$ cat src/rtl/cb_safe_seq_pkg.sv
// Shared types and helpers for the safe-CPU sequencer: FSM states,
// redundancy configuration encodings and one-hot master decoding.
package cb_safe_seq_pkg;

    typedef enum logic [2:0] {
        ST_IDLE,
        ST_HALT,
        ST_BOOT,
        ST_RUN,
        ST_DONE
    } seq_state_t;

    localparam logic [1:0] CFG_SINGLE = 2'b00;
    localparam logic [1:0] CFG_DMR    = 2'b01;
    localparam logic [1:0] CFG_TMR    = 2'b10;

    // Non-one-hot inputs fall back to core 0.
    function automatic logic [1:0] onehot2idx(input logic [2:0] onehot);
        logic [1:0] idx;
        idx = 2'd0;
        if (onehot == 3'b010) begin
            idx = 2'd1;
        end else if (onehot == 3'b100) begin
            idx = 2'd2;
        end
        return idx;
    endfunction

endpackage

$ cat src/rtl/cb_core_mask_dec.sv
// Decodes master select, safe mode and redundancy configuration into the
// active core mask, flagging master selects that are not one-hot.
module cb_core_mask_dec
    import cb_safe_seq_pkg::*;
(
    input  logic [2:0] master_core,
    input  logic       safe_mode,
    input  logic [1:0] safe_configuration,
    output logic [2:0] mask,
    output logic       invalid
);

    logic [1:0] master_idx;
    logic [1:0] partner_idx;

    always_comb begin
        invalid     = (master_core == 3'b000) ||
                      ((master_core & (master_core - 3'd1)) != 3'b000);
        master_idx  = invalid ? 2'd0 : onehot2idx(master_core);
        partner_idx = (master_idx == 2'd2) ? 2'd0 : master_idx + 2'd1;
        mask        = 3'b001 << master_idx;
        if (safe_mode) begin
            case (safe_configuration)
                CFG_DMR: mask = (3'b001 << master_idx) | (3'b001 << partner_idx);
                CFG_TMR: mask = 3'b111;
                default: mask = 3'b001 << master_idx;
            endcase
        end
    end

endmodule

$ cat src/rtl/cb_safe_cpu_sequencer.sv
// Sequences the 3-core safe CPU wrapper through halt, reset/boot, run and
// completion, reporting completion to the control registers on end_sw_o.
module cb_safe_cpu_sequencer
    import cb_safe_seq_pkg::*;
#(
    parameter int NCORES     = 3,
    parameter int RST_CYCLES = 8,
    parameter int TIMEOUT_W  = 24
) (
    input  logic              clk_i,
    input  logic              rst_ni,
    input  logic              start_i,
    input  logic [2:0]        master_core_i,
    input  logic              safe_mode_i,
    input  logic [1:0]        safe_configuration_i,
    input  logic [31:0]       boot_addr_i,
    input  logic [NCORES-1:0] core_halted_i,
    input  logic [NCORES-1:0] core_done_i,
    output logic [NCORES-1:0] core_debug_req_o,
    output logic [NCORES-1:0] core_rst_no,
    output logic [NCORES-1:0] core_fetch_en_o,
    output logic [31:0]       core_boot_addr_o,
    output logic              end_sw_o,
    output logic              busy_o,
    output logic              error_o
);

    localparam int RST_W = $clog2(RST_CYCLES + 1);
    localparam int CNT_W = (TIMEOUT_W > RST_W) ? TIMEOUT_W : RST_W;
    localparam bit WD_EN = (TIMEOUT_W > 0);
    localparam logic [CNT_W-1:0] RST_LAST = CNT_W'(RST_CYCLES);
    // The watchdog trips on the RUN cycle in which the count would reach all-ones.
    localparam logic [CNT_W-1:0] WD_LAST =
        (TIMEOUT_W > 0) ? CNT_W'((64'd1 << TIMEOUT_W) - 64'd2) : '0;

    seq_state_t        state_q, state_d;
    logic              start_q;
    logic              armed_q;
    logic              start_rise;
    logic [NCORES-1:0] done_q;
    logic [NCORES-1:0] mask_q, mask_d;
    logic [CNT_W-1:0]  cnt_q, cnt_d;
    logic [31:0]       boot_q, boot_d;
    logic              error_q, error_d;
    logic [2:0]        dec_mask;
    logic              dec_invalid;

    cb_core_mask_dec u_mask_dec (
        .master_core        (master_core_i),
        .safe_mode          (safe_mode_i),
        .safe_configuration (safe_configuration_i),
        .mask               (dec_mask),
        .invalid            (dec_invalid)
    );

    // armed_q blocks a start level that was already high when reset released.
    assign start_rise = start_i & ~start_q & armed_q;

    always_ff @(posedge clk_i or negedge rst_ni) begin
        if (!rst_ni) begin
            state_q <= ST_IDLE;
            start_q <= 1'b0;
            armed_q <= 1'b0;
            done_q  <= '0;
            mask_q  <= '0;
            cnt_q   <= '0;
            boot_q  <= '0;
            error_q <= 1'b0;
        end else begin
            state_q <= state_d;
            start_q <= start_i;
            armed_q <= armed_q | ~start_i;
            done_q  <= core_done_i;
            mask_q  <= mask_d;
            cnt_q   <= cnt_d;
            boot_q  <= boot_d;
            error_q <= error_d;
        end
    end

    always_comb begin
        state_d          = state_q;
        mask_d           = mask_q;
        cnt_d            = cnt_q;
        boot_d           = boot_q;
        error_d          = error_q;
        core_debug_req_o = '0;
        core_rst_no      = '1;
        core_fetch_en_o  = '0;
        end_sw_o         = 1'b0;

        case (state_q)
            ST_IDLE: begin
                if (start_rise) begin
                    state_d = ST_HALT;
                    mask_d  = dec_mask;
                    boot_d  = boot_addr_i;
                    error_d = dec_invalid;
                end
            end
            ST_HALT: begin
                core_debug_req_o = mask_q;
                if (!start_i) begin
                    state_d = ST_IDLE;
                end else if ((core_halted_i & mask_q) == mask_q) begin
                    state_d = ST_BOOT;
                    cnt_d   = '0;
                end
            end
            ST_BOOT: begin
                if (cnt_q < RST_LAST) begin
                    core_rst_no = ~mask_q;
                end
                if (!start_i) begin
                    state_d = ST_IDLE;
                end else if (cnt_q == RST_LAST) begin
                    state_d = ST_RUN;
                    cnt_d   = '0;
                end else begin
                    cnt_d = cnt_q + CNT_W'(1);
                end
            end
            ST_RUN: begin
                core_fetch_en_o = mask_q;
                // Abort beats done, and done beats the watchdog.
                if (!start_i) begin
                    state_d = ST_IDLE;
                end else if ((done_q & mask_q) == mask_q) begin
                    state_d = ST_DONE;
                end else if (WD_EN && (cnt_q == WD_LAST)) begin
                    state_d = ST_DONE;
                    error_d = 1'b1;
                end else begin
                    cnt_d = cnt_q + CNT_W'(1);
                end
            end
            ST_DONE: begin
                end_sw_o = 1'b1;
                if (!start_i) begin
                    state_d = ST_IDLE;
                end
            end
            default: begin
                state_d = ST_IDLE;
            end
        endcase
    end

    assign core_boot_addr_o = boot_q;
    assign busy_o           = (state_q != ST_IDLE);
    assign error_o          = error_q;

endmodule

$ cat config.mk
export PLATFORM = asap7
export DESIGN_NAME = cb_safe_cpu_sequencer
export DESIGN_NICKNAME = d
export VERILOG_FILES = /design/src/rtl/cb_safe_seq_pkg.sv /design/src/rtl/cb_core_mask_dec.sv /design/src/rtl/cb_safe_cpu_sequencer.sv
export SDC_FILE = /design/constraint.sdc
export NUM_CORES = 1
export LEC_CHECK = 0
export BUFFER_PORTS_ARGS = -buffer_cell BUFx2_ASAP7_75t_R
export CORE_ASPECT_RATIO = 1.2
export CORE_MARGIN = 1
export CORE_UTILIZATION = 50
export CORNER = TC
export CTS_CLUSTER_SIZE = 40
export DETAILED_ROUTE_END_ITERATION = 12
export PLACE_DENSITY = 0.81
export SLEW_MARGIN = 25
export SYNTH_ARGS = -nofsm -noshare
export SYNTH_HDL_FRONTEND = slang
export SYNTH_HIERARCHICAL = 1
export SYNTH_MINIMUM_KEEP_SIZE = 0
export SYNTH_SLANG_ARGS = --single-unit
$ cat constraint.sdc
# times in ps, capacitances in fF
create_clock -name clk_i -period 330 [get_ports clk_i]
set_clock_uncertainty 10 [all_clocks]
set_input_delay 66 -clock clk_i [delete_from_list [all_inputs] [get_ports clk_i]]
set_output_delay 66 -clock clk_i [all_outputs]
set_load 0.5 [all_outputs]
# --- Yosys cells after proc, flatten, opt, wreduce, memory -nomap -nowiden ---
# Index checks and enable logic that the tools add are counted.
# W data, S select, Z words.
word_totals:
  reg_bits: 68
  input_bits: 47
  output_inout_bits: 44
  word_cells: 94
op_classes:
  n_addsub: 3
  magnitude_cmp: 1
  eq_ne: 25
  shifts: 2
  n_mux: 34
  bitwise: 10
  n_reduce_logical: 11
op_table:
  columns: ["operator", "count"]
  rows:
  - ["$mux W24", 7]
  - ["$pmux W24 S3", 1]
  - ["$mux W3", 14]
  - ["$add A24 B1 Y24 const B", 1]
  - ["$eq A24 B24 Y1 const B", 1]
  - ["$eq A24 B4 Y1 const B", 1]
  - ["$lt A24 B4 Y1 const B", 1]
  - ["$ne A2 B2 Y1 const B", 9]
  - ["$pmux W3 S5", 1]
  - ["$reduce_and A5 Y1", 2]
  - ["$and A3 B3 Y3", 3]
  - ["$eq A3 B2 Y1 const B", 3]
  - ["$reduce_bool A3 Y1", 3]
  - ["$mux W2", 4]
  - ["$reduce_and A7 Y1", 1]
  - ["$eq A3 B3 Y1", 2]
  - ["$eq A3 B3 Y1 const B", 2]
  - ["$logic_not A3 Y1", 2]
  - ["$ne A3 B3 Y1 const B", 2]
  - ["$pmux W3 S2", 1]
  - ["$shl A1 B2 Y3 const A", 2]
  - ["$mux W1", 5]
  - ["$eq A2 B2 Y1 const B", 2]
  - ["$ne A4 B4 Y1 const B", 1]
  - ["13 further kinds", 15]

# --- Logic depth before layout (Yosys ltp) ---
# Gate-level depths: netlist of run 1.
logic_depth:
  ltp_word: 11
  mapped_depth: 9
  mapped_depth_nobuf: 7

# --- Hierarchy ---
# Netlist of run 1, hierarchy kept.
modules_own_cells:
  columns: ["module", "instances", "cells_each", "area_each_um2", "seq_area_each_um2"]
  rows:
  - ["cb_safe_cpu_sequencer", 1, 359, 51.205, 25.777]
  - ["cb_core_mask_dec", 1, 21, 1.939, 0.000]

# --- Worst setup path after synthesis of run 1 ---
# No wires, ideal clock.
synth_timing:
  path_kind: "reg-to-reg"
  startpoint: "reg cnt_q[6]"
  endpoint: "reg cnt_q[21]"
  setup_ps: 25.0
  arrival_time_ps: 320.3
  required_time_ps: 295.0
  path_slack_ps: -25.2
  stages_incl_launch_ff: 8
  n_path_buf: 1
  period_less_slack_ps: 355.2
  path_cell_list: "DFFASRHQNx1 -> OR4x1 -> OR4x1 -> BUFx6f -> OR2x6 -> OR5x1 -> OR4x1 -> AOI21x1"
synth_between:
  elab_chain_cells: 5
  word_cells_on_any_way: 11
  classes_between: "add/sub (1); eq/ne (3); mux (6); reduce/logical (1)"
synth_lines:
  columns: ["element", "line", "source"]
  rows:
  - ["start: declaration", "cb_safe_cpu_sequencer.sv:42", "logic [CNT_W-1:0] cnt_q, cnt_d;"]
  - ["start signal: assignment", "cb_safe_cpu_sequencer.sv:75", "cnt_q <= cnt_d;"]
  - ["$add A24 B1 Y24", "cb_safe_cpu_sequencer.sv:120, cb_safe_cpu_sequencer.sv:134", null]
  - ["$mux W24", "cb_safe_cpu_sequencer.sv:130", "end else if (WD_EN && (cnt_q == WD_LAST)) begin"]
  - ["$mux W24", "cb_safe_cpu_sequencer.sv:128", "end else if ((done_q & mask_q) == mask_q) begin"]
  - ["$mux W24", "cb_safe_cpu_sequencer.sv:126", "if (!start_i) begin"]
  - ["$pmux W24 S3", "cb_safe_cpu_sequencer.sv:92", "case (state_q)"]
# Parallel ways exist; a longest one is shown, timed or not. The select of a mux whose other input is x is not followed.
# A chain may end at the register's enable or synchronous reset.

# --- Worst setup path after layout of run 1 ---
layout_timing:
  startpoint: "reg cnt_q[7]"
  endpoint: "out core_rst_no[1]"
layout_between:
  elab_chain_cells: 3
layout_lines:
  columns: ["element", "line", "source"]
  rows:
  - ["$lt A24 B4 Y1", "cb_safe_cpu_sequencer.sv:111", "if (cnt_q < RST_LAST) begin"]
  - ["$mux W3", "cb_safe_cpu_sequencer.sv:111", null]
  - ["$mux W3", "cb_safe_cpu_sequencer.sv:92", null]
  - ["end: declaration", "cb_safe_cpu_sequencer.sv:20", "output logic [NCORES-1:0] core_rst_no,"]
# No other way between the ends.

==> out/summary.md, run 1 <==
The flow ran to the end, but the final reports show violations. The checks that failed: negative setup slack. The number of max-slew violations in the final report came out at 0. The tightest min-delay check is of the input port to register type. The source-to-sink clock delay at the later pin of the worst-skew pair is 63 ps. TritonCTS built the clock tree. Height of the chip: 13.3 um. VDD sags by at most 4.81 mV. The post-route minimum period is 367 ps. For the number of fill cells in the layout, the log shows 476. The fraction of the mapped netlist area in adder cells is 0, and the layout overhead on the synthesized area is 40.5%.

The H-tree was split into 3 levels. The tools report the aggregate global-route resource usage as 0.0996. Summing all non-filler instances in the final layout gives an area of 74.6 um2.

For the count of different cell masters after synthesis, the log shows 36. For the final hold violation count, the log shows 0. The slowest library cell on the worst path was DFFASRHQNx1_ASAP7_75t_R.

A synthesized cell averages 0.140 um2. The fraction of the mapped netlist area in simple logic gates works out to 0.246. The DRC violation total after the first TritonRoute iteration came out at 79. Prior to clock tree synthesis, the placed netlist has a worst setup slack of -2.20 ps.

For this design the ratio of total power to cell area is 14800 nW/um2. Among all flip-flop cells after synthesis, the most frequent one is DFFASRHQNx1_ASAP7_75t_R. The remaining max-slew budget at the tightest pin is 0.729. For the arrival time reported for the critical path endpoint, the log shows 291 ps. The post-synthesis xor/xnor area fraction came out at 0.00604. In the routed design, unresolved DRC markers number 0. The logs give 0.722 for the final standard cell utilization of the core and 2730 MHz for the fmax.

The quantity of I/O buffers inserted on ports works out to 90. The via count of the first global-routing pass came out at 4300. In the layout the commonest cells are 91 x BUFx2_ASAP7_75t_R, 86 x BUFx3_ASAP7_75t_R, 68 x DFFASRHQNx1_ASAP7_75t_R, 68 x TIEHIx1_ASAP7_75t_R, 56 x INVx1_ASAP7_75t_R. The clock transition at the register clock pins on the worst setup and hold paths after CTS is 22 ps, and the clock sink count is 68. For the data required time at the worst endpoint, the log shows 254 ps. Counting the buffers created by CTS gives 9. The synthesized flop and latch total is 68. Main combinational cell family by area after synthesis: simple AND/OR/NAND/NOR gates. In this run the core area contains 41 standard-cell rows. The tools report the worst hold margin as 8.83 ps. Initial standard-cell utilization of the core: 0.514. The ratio of final minimum period to clock period came out at 1.11.

Final non-filler cell total: 714. The share of cells above drive strength 1 works out to 0.430. Setup repair after global routing could not meet its margin everywhere.

The number of antenna diodes in the final layout is 0. The average wire per cell in the routed design works out to 1.76 um. In this run the clock root is driven by a BUFx4_ASAP7_75t_R.

The slew of the pin with the lowest slew margin works out to 86.8 ps. In this run the horizontal extent of the chip is 11.4 um. In this design, the critical path's most frequently occurring cell is BUFx3_ASAP7_75t_R.

The area of the placeable core is 103 um2. STA classifies the critical path startpoint as a register. Max-cap violations in this run came to 0. The critical path endpoint category is an output port. The cell area that synthesis handed to floorplanning was 53.1 um2. Leaving out fill and tap cells, the most frequent cell in the layout is BUFx2_ASAP7_75t_R. The count of TritonRoute iterations in the first routing pass is 3. Counting every instance in the synthesized netlist gives 380. The completed layout was analyzed and its total power is 1.10 mW.

The longest clock path from root to sink contains 2 buffers. Yosys printed 33 warnings. The first global-routing pass estimated 1990 um of wire. The total vias in the final route was 4483. The timing startpoint of the critical path is cnt_q[7]. The run gives 22 as the setup violation total in the final timing report.

The routed design has 1260 um of wire. The net count of the finished layout is 675. The kind of critical path is register to output port. After global routing the overflow that remains totals 0. The startpoint identified for the worst register-to-register timing path is cnt_q[6]. The remaining antenna violation count after routing was 0. For the part of the Yosys area used for sequential elements, the log shows 0.485. For the last weighted congestion value of the routability-driven placer, the log shows 0.539. The share of synthesized registers carrying an async set or reset is 1.00, and the largest stage delay on the critical path is 62 ps. In this run the cell area measured after placement is 68.6 um2. The startpoint of the most critical hold path is core_done_i[1]. Detailed placement ended at an HPWL of 918 um. The fraction of the mapped netlist area in compound gates was 0.183; the number of placed I/O pins was 91. The die area is 152 um2, and the total instance count after detailed placement is 658.

The critical path goes through BUFx3 -> AND4x1 -> AND3x4 -> AND5x2 -> NAND2x1 -> BUFx3. The maximum number of pins on one net before global-route repair was 51. The total negative slack for setup checks is -275 ps. In the routed layout, each cell is associated on average with a via count of 6.28. The run gives -36.6 ps as the final setup slack of the worst path. The leakage power figure was 63.2 nW; the top fanout value on the critical path was 3.
[layout make-up]
type | instances | area, um2 | area share
tie | 68 | 2.97 | 0.0398
multi-input combinational | 235 | 23.7 | 0.317
sequential | 68 | 25.8 | 0.345
timing repair inverter | 1 | 0.0583 | 0.000781
tap | 82 | 2.39 | 0.0320
timing repair buffer | 185 | 15.5 | 0.207
inverter | 60 | 2.70 | 0.0361
clock inverter | 3 | 0.248 | 0.00332
clock buffer | 12 | 1.37 | 0.0184
[metal layers]
layer | part of all wire | wire length [um] | up-vias | GRT usage
M1 | - | - | 1716 | -
M2 | 0.31 | 396 | 2364 | 0.208
M3 | 0.53 | 673 | 330 | 0.217
M4 | 0.11 | 134 | 73 | 0.0228
M5 | 0.044 | 55 | 0 | 0.0382
M6 | 0 | 0 | 0 | 0
M7 | 0 | 0 | - | 0
[cell usage after synthesis (2+ instances only)]
| library cell | n | area share |
|---|---|---|
| AO32x1_ASAP7_75t_R | 3 | 0.0066 |
| AND2x2_ASAP7_75t_R | 39 | 0.064 |
| AND4x1_ASAP7_75t_R | 8 | 0.015 |
| AND5x1_ASAP7_75t_R | 3 | 0.0066 |
| OR4x1_ASAP7_75t_R | 12 | 0.023 |
| OA21x2_ASAP7_75t_R | 4 | 0.0077 |
| OAI21x1_ASAP7_75t_R | 15 | 0.033 |
| OR3x1_ASAP7_75t_R | 23 | 0.038 |
| AOI22x1_ASAP7_75t_R | 2 | 0.0055 |
| OR2x2_ASAP7_75t_R | 7 | 0.012 |
| DFFASRHQNx1_ASAP7_75t_R | 68 | 0.49 |
| INVx2_ASAP7_75t_R | 2 | 0.0022 |
| BUFx2_ASAP7_75t_R | 10 | 0.014 |
| BUFx6f_ASAP7_75t_R | 4 | 0.011 |
| OR5x1_ASAP7_75t_R | 7 | 0.015 |
| NOR2x1_ASAP7_75t_R | 18 | 0.030 |
| OA211x2_ASAP7_75t_R | 5 | 0.011 |
| INVx1_ASAP7_75t_R | 58 | 0.048 |
| AOI21x1_ASAP7_75t_R | 8 | 0.018 |
| XNOR2x2_ASAP7_75t_R | 2 | 0.0060 |
| AO21x1_ASAP7_75t_R | 48 | 0.079 |
| NAND2x1_ASAP7_75t_R | 10 | 0.016 |
| AND3x1_ASAP7_75t_R | 11 | 0.018 |
[cells by family after synthesis]
| family | Yosys count |
|---|---|
| AO/OA/AOI/OAI | 92 |
| buffers and inverters | 76 |
| other | 1 |
| AND/OR/NAND/NOR | 141 |
| flip-flops | 68 |
| XOR/XNOR | 2 |
[final timing paths]
check	to	slack (ps)	depth (start not counted)
max	core_rst_no[1]	-37	6
min	done_q[1]	9	2
max reg2reg	cnt_q[19]	-14	9
min reg2reg	armed_q	45	1
max in group asynchronous	cnt_q[19]	202	3
min in group asynchronous	done_q[0]	15	2
[power by group]
part / internal, mW / switching [mW] / leakage (nW)
Clock: 0.0786 / 0.0847 / 1.97
Combinational: 0.306 / 0.271 / 50.2
Sequential: 0.324 / 0.0364 / 11.0
[repair_timing]
| action | in CTS | in global routing |
|---|---|---|
| pin swaps | 10 | 28 |
| endpoints found under the hold margin | 3 | 5 |
| endpoints found under the setup margin | 9 | 29 |
| gates resized for setup | 10 | 12 |
| setup buffers | 21 | 15 |
| hold buffers | 3 | 1 |
| cloned | 1 | 1 |
[state kept, by name, indices dropped and copies added, names as in the netlist]
register          cells
core_boot_addr_o     32
cnt_q                24
done_q                3
mask_q                3
state_q               3
armed_q               1
error_o               1
start_q               1
[worst max-delay path: cells and delay by family, from the launching register on]
family                 cells  cell delay (ps)
buffers and inverters      2               41
DFF                        1               62
and+or+nand+nor            4              124
(Power assumes the default switching activity.)
==> inputs of run 2 (changes only) <==
- clock period: 330 -> 320 ps (I/O delays scaled with it)
==> run 2 against run 1 <==
  * Via count up 1.1%
  * Clock power about the same
  * The flow still finishes with violations (negative setup slack)
  * Core utilization up 0.35 points
  * Routed wire length down 2.6%
  * Combinational power up 7.3%
  * Non-clock buffer count up 2
  * Worst hold slack better by 0.72 ps
  * Largest power group unchanged
  * Global-route usage up 0.11 points
  * Flip-flop and latch count unchanged
  * Sequential power up 3%
  * Cell count up 0.28%
==> out/summary.md, run 2 (same netlist as run 1, synthesis figures left out) <==
Counting instances, the worst hold path has a depth of 2. The depth of the CTS H-tree was 3; the TritonCTS buffer count was 9. TritonCTS built the clock tree. The tools report the type of origin of the critical path as a register.

The logs give 2 for the maximum count of clock buffers along a single path and 1230 um for the aggregate routed wire length. The root cell of the clock tree was BUFx4_ASAP7_75t_R. For hold timing, the worst endpoint is done_q[1]. STA puts the critical path data arrival time at 287 ps. The worst register-to-register path ends at cnt_q[6]. The critical path is of the register to output port type. Setup repair after global routing could not meet its margin everywhere.

The height of the chip was 13.3 um; the number of placed I/O pins was 91. After detailed routing, the average wire length per cell comes to 1.71 um. The core region is 103 um2.

Entering global routing, the biggest net connects 69 pins. The tools report the aggregate global-route resource usage as 0.101. The tightest min-delay check is of the input port to register type.

The analysis attributes to cell leakage a power of 64.0 nW. At the later pin of the worst-skew pair, clock insertion delay measures 62 ps. Compared with the post-synthesis result, the final layout area differs by 41.2%.

The clock transition at the register clock pins on the worst setup and hold paths after CTS was 22 ps; the HPWL reported at the end of detailed placement was 914 um. The slew of the pin with the lowest slew margin came out at 122 ps. The first global-routing pass estimated 2000 um of wire.

The count of TritonRoute iterations in the first routing pass was 4. Max-cap violations in this run came to 0. Setup violations remaining at the end of the flow were counted as 29. Global routing finished with a remaining overflow of 0. The startpoint identified for the worst hold timing path is core_done_i[1]. The die area is 152 um2. Placement row count: 41. The library cells used most frequently in the layout, excluding fill and tap cells, are 90 x BUFx2_ASAP7_75t_R, 86 x BUFx3_ASAP7_75t_R, 68 x DFFASRHQNx1_ASAP7_75t_R, 68 x TIEHIx1_ASAP7_75t_R, 56 x INVx1_ASAP7_75t_R. STA classifies the critical path endpoint as an output port.

Timing would allow up to 2770 MHz. Share of cells above drive strength 1: 0.432. The logs give 0.725 for the final standard cell utilization of the core and 0 for the final hold violation count. After the first detailed-routing iteration, the DRC count stood at 69. The worst path needs 361 ps of the cycle, external delays included. Once layout is done, the placed cells without fillers occupy 75.0 um2. After detailed placement, the total cell area comes to 69.8 um2.

The clock sink count is 68. The tools report the final setup slack of the worst path as -40.9 ps. The timing startpoint of the critical path is cnt_q[4]. For the worst IR drop on VDD, the log shows 5.24 mV.

The startpoint identified for the worst register-to-register timing path is cnt_q[17]. At the worst endpoint, the required time is 246 ps. The power density relative to cell area was 15400 nW/um2. The number of fill cells in the layout is 494. Ratio of final minimum period to clock period: 1.13. The logs give 0.514 for the initial standard-cell utilization of the core and 4320 for the via count of the first global-routing pass. Flop-to-flop setup slack: -35 ps. Along the worst path, the maximum fanout reaches 4. Once detail routing completed, the nets flagged for antenna violations numbered 0. The die is 11.4 um wide. Overall power consumption after layout is estimated at 1.16 mW.

The flow ran to the end, but the final reports show violations. The run gives 677 as the final layout net count. Remaining max-slew budget at the tightest pin: 0.618.

The last weighted congestion value of the routability-driven placer is 0.559. The total vias in the final route was 4534; the mean number of vias per cell was 6.33. In the routed design, unresolved DRC markers number 0.

The worst hold margin came out at 9.55 ps. The checks that failed: negative setup slack. The library cell used most frequently in the layout, excluding fill and tap cells, is BUFx2_ASAP7_75t_R. The number of antenna diodes in the final layout is 0. The register with the most flip-flops in the layout has 32 of them. The number of cells on the worst reg-to-reg path is 9.

Input and output buffers added on the ports amount to 90. After routing, the total negative slack on setup checks comes to -590 ps. The tools report the number of max-slew violations in the final report as 0.
## run 2: cell types whose count changed in the layout (fill, tap and decap cells not counted), sizes merged
cell and delta:
BUF +4, INV -2
## run 2: timing repair
| action | 4_1_cts | 5_1_grt |
|---|---|---|
| setup buffers | 18 | 8 |
| setup endpoints to repair | 24 | 33 |
| pin swaps | 31 | 10 |
| hold endpoints to repair | 3 | 0 |
| hold buffers | 3 | 0 |
| gates cloned | 3 | 0 |
| gates resized for setup | 16 | 14 |
## run 2: through the flow
| stage | cells | setup WS, ps |
|---|---|---|
| global placement | 671 | -3.42 |
| detailed placement | 671 | -7.18 |
| CTS | 710 | -42.3 |
| global route | 716 | -50.8 |
| finish | 716 | -40.9 |
| floorplan | 447 | -28.9 |
## run 2: critical path: stages (launching register included)
cell and delay, ps:
DFFASRHQNx1_ASAP7_75t_R 62, BUFx3_ASAP7_75t_R 24, AND4x1_ASAP7_75t_R 31, AND3x2_ASAP7_75t_R 32, AND5x2_ASAP7_75t_R 46, NAND2x1_ASAP7_75t_R 12
BUFx3_ASAP7_75t_R 17
## run 2: how the worst max path moves through the flow
stage | slack [ps] | endpoint | cells past startpoint
finish | -41 | core_rst_no[0] | 6
global route | -51 | core_rst_no[2] | 6
CTS | -42 | core_rst_no[0] | 6
detailed placement | -7 | cnt_q[6] | 7
global placement | -3 | cnt_q[6] | 7
floorplan | -29 | cnt_q[12] | 8
## run 2: report_power, final
part / total, mW / internal [mW] / leakage (nW) / switching (mW)
registers: 0.373 / 0.335 / 11.0 / 0.0380
clock network: 0.163 / 0.0817 / 1.86 / 0.0811
logic: 0.620 / 0.336 / 51.2 / 0.284
total: 1.16 / 0.752 / 64.0 / 0.403
## run 2: final cells by class
type	instances	area (um2)	area share
Multi-Input combinational cell	235	23.6	0.314
Timing Repair Buffer	187	15.9	0.212
Sequential cell	68	25.8	0.344
Clock inverter	1	0.0875	0.00117
Timing Repair inverter	1	0.102	0.00136
Tap cell	82	2.39	0.0319
Tie cell	68	2.97	0.0397
Clock buffer	14	1.49	0.0198
Inverter	60	2.74	0.0365
## run 2: metal layers
layer	GRT usage	vias up	share of wire	wire, um
M4	0.0233	58	0.097	119
M5	0.0347	0	0.037	45
M3	0.223	331	0.53	653
M6	0	0	0	0
M7	0	-	0	0
M2	0.210	2425	0.33	409
M1	-	1720	-	-
==> inputs of run 3 (changes only) <==
- PLACE_DENSITY: 0.81 -> 0.78
==> run 3 against run 2 <==
  * Fmax down 0.80%
  * Flip-flop and latch count stayed put
  * Critical endpoint is now core_rst_no[2]
  * Core utilization is 0.82 points higher
  * Die area stayed put
  * Register-to-register slack better by 5 ps
  * First-iteration DRC count up 46%
  * Largest power group unchanged
  * Combinational power barely moved
  * The flow still finishes with violations (negative setup slack)
  * Worst hold slack worse by 1.6 ps
==> out/summary.md, run 3 (same netlist as run 1, synthesis figures left out) <==
In this run, CTS created clock tree buffers numbering 9. The HPWL reported at the end of detailed placement is 889 um. The proportion of total power due to net switching works out to 0.347.

CTS built an H-tree with a depth of 3. The tools report the source-to-sink clock delay at the later pin of the worst-skew pair as 62 ps. The clock power share was 0.147. The internal portion of the total power is 0.761 mW. Via count of the first global-routing pass: 4246. Power spread over the standard cell area amounts to 15400 nW/um2.

Share of cells above drive strength 1: 0.443. The critical path endpoint category was an output port. The first global-routing pass estimated 2000 um of wire.

The flow ran to the end, but the final reports show violations. The logic gate share of total power was 0.533. The tools report the remaining antenna violation count after routing as 0. The number of flip-flops in the largest register is 32, and the die width is 11.4 um. The total negative slack for setup checks was -474 ps. The height of the chip is 13.3 um, and the initial standard-cell utilization of the core is 0.514. The layout overhead on the synthesized area is 42.7%.

Counting tap cells, the placed design contains a total of 670 instances. The final reports fail on negative setup slack. Clock tree synthesis found a total of 68 sinks.

Row generation in the floorplan step produced 41 rows. The ratio of final minimum period to clock period works out to 1.14. The logs give 0 for the total DRC errors in the routed layout and 2750 MHz for the fmax. During placement, the flow inserted port buffers numbering 90. After global routing the overflow that remains totals 0. The logs give 2 for the maximum count of clock buffers along a single path and 4626 for the total vias in the final route.

The aggregate global-route resource usage was 0.0992. For the pin with the worst max-slew slack, the measured transition is 95.8 ps. For the remaining max-slew budget at the tightest pin, the log shows 0.701. The area of the placeable core was 103 um2. Type of origin of the critical path: a register. The sequential power share was 0.320. Across the run, the number of max-cap violations was 0. After detailed routing, the number of vias per cell comes to 6.40. After routing the design area is 75.9 um2.

VDD sags by at most 5.54 mV. Setup violations remaining at the end of the flow were counted as 29. The tools report the final setup slack of the worst path as -43.8 ps.

The clock transition at the register clock pins on the worst setup and hold paths after CTS is 21 ps. The root cell of the clock tree was BUFx4_ASAP7_75t_R. For the worst slack at placement, the log shows -11.5 ps. The die area was 152 um2; the data required time at the worst endpoint was 246 ps. The run gives 723 as the final non-filler cell total. Along the worst path, the maximum fanout reaches 5. 0 antenna diodes ended up in the layout.

The worst setup path is of the register to output port kind. In this run the static leakage power is 66.0 nW. Entering global routing, the biggest net connects 48 pins. The run gives 4 as the count of TritonRoute iterations in the first routing pass.

Setup repair after global routing could not meet its margin everywhere. The average wire per cell in the routed design was 1.73 um. The library cell used most frequently in the layout, excluding fill and tap cells, is BUFx2_ASAP7_75t_R. TritonCTS built the clock tree. The run gives 0 as the final hold violation count. Routability-driven placement finished with a final weighted congestion of 0.548. The tools report the DRC violation total after the first TritonRoute iteration as 101. The tools report the aggregate routed wire length as 1250 um. The library cells used most frequently in the layout, excluding fill and tap cells, are 91 x BUFx2_ASAP7_75t_R, 90 x BUFx3_ASAP7_75t_R, 68 x DFFASRHQNx1_ASAP7_75t_R, 68 x TIEHIx1_ASAP7_75t_R, 56 x INVx1_ASAP7_75t_R. The post-route minimum period was 364 ps. The number of placed I/O pins is 91, and the arrival time reported for the critical path endpoint is 290 ps. For the net switching power, the log shows 0.404 mW. The class of the tightest hold or removal check is input port to register. The number of max-slew violations in the final report is 0, and the placed cell area is 69.6 um2. At the end of the flow, the number of nets in the layout was 685. The final standard cell utilization of the core was 0.734.
## run 3: layer usage
layer / global-route usage / wire, um / up-vias
M1: - / - / 1735
M2: 0.216 / 413 / 2495
M3: 0.211 / 665 / 323
M4: 0.0181 / 115 / 71
M5: 0.0396 / 57 / 2
M6: 0 / 0 / 0
M7: 0 / 0 / -
## run 3: worst paths after layout
kind                       depth (start not counted)  slack [ps]      startpoint                   end
setup / recovery                                   6         -44       cnt_q[10]        core_rst_no[2]
hold / removal                                     2           8  core_done_i[1]             done_q[1]
setup reg to reg                                   8         -30        cnt_q[6]             cnt_q[23]
hold reg to reg                                    1          43         armed_q               armed_q
max in group asynchronous                          3         188          rst_ni             cnt_q[13]
min in group asynchronous                          2          15          rst_ni  core_boot_addr_o[10]
## run 3: metrics by stage
step	hold slack (ps)	total power [mW]
after floorplan	32.8	0.708
after global placement	43.1	0.912
after detailed placement	43.5	0.920
after CTS	0.574	1.15
after global routing	4.49	1.21
final	7.90	1.17
## run 3: layout make-up
cell class                      instances  area (um2)
Fill cell                             495        27.6
Sequential cell                        68        25.8
Clock buffer                           13        1.55
Timing Repair Buffer                  195        16.6
Timing Repair inverter                  1      0.0729
Tie cell                               68        2.97
Inverter                               60        2.74
Multi-Input combinational cell        235        23.7
Clock inverter                          1      0.0729
Tap cell                               82        2.39
## run 3: critical path, stage by stage, from the launching register on
cell                     delay [ps]
DFFASRHQNx1_ASAP7_75t_R          63
BUFx3_ASAP7_75t_R                26
AND4x1_ASAP7_75t_R               30
AND3x2_ASAP7_75t_R               33
AND5x2_ASAP7_75t_R               46
NAND2x1_ASAP7_75t_R              11
BUFx3_ASAP7_75t_R                18
## run 3: timing repair
item                                    4_1_cts  5_1_grt
gates resized for setup                      16       19
gates cloned                                  3        0
pin swaps                                    19       20
hold endpoints to repair                      3        1
endpoints found under the setup margin       28       35
hold buffers                                  3        1
setup buffers                                20       14
## run 3: power by group through the flow
stage,clock network [mW],logic [mW],registers (mW)
after global routing,0.181,0.650,0.377
after detailed placement,0,0.540,0.380
after global placement,0,0.533,0.378
after floorplan,0,0.319,0.389
final,0.171,0.621,0.373
after CTS,0.173,0.602,0.372
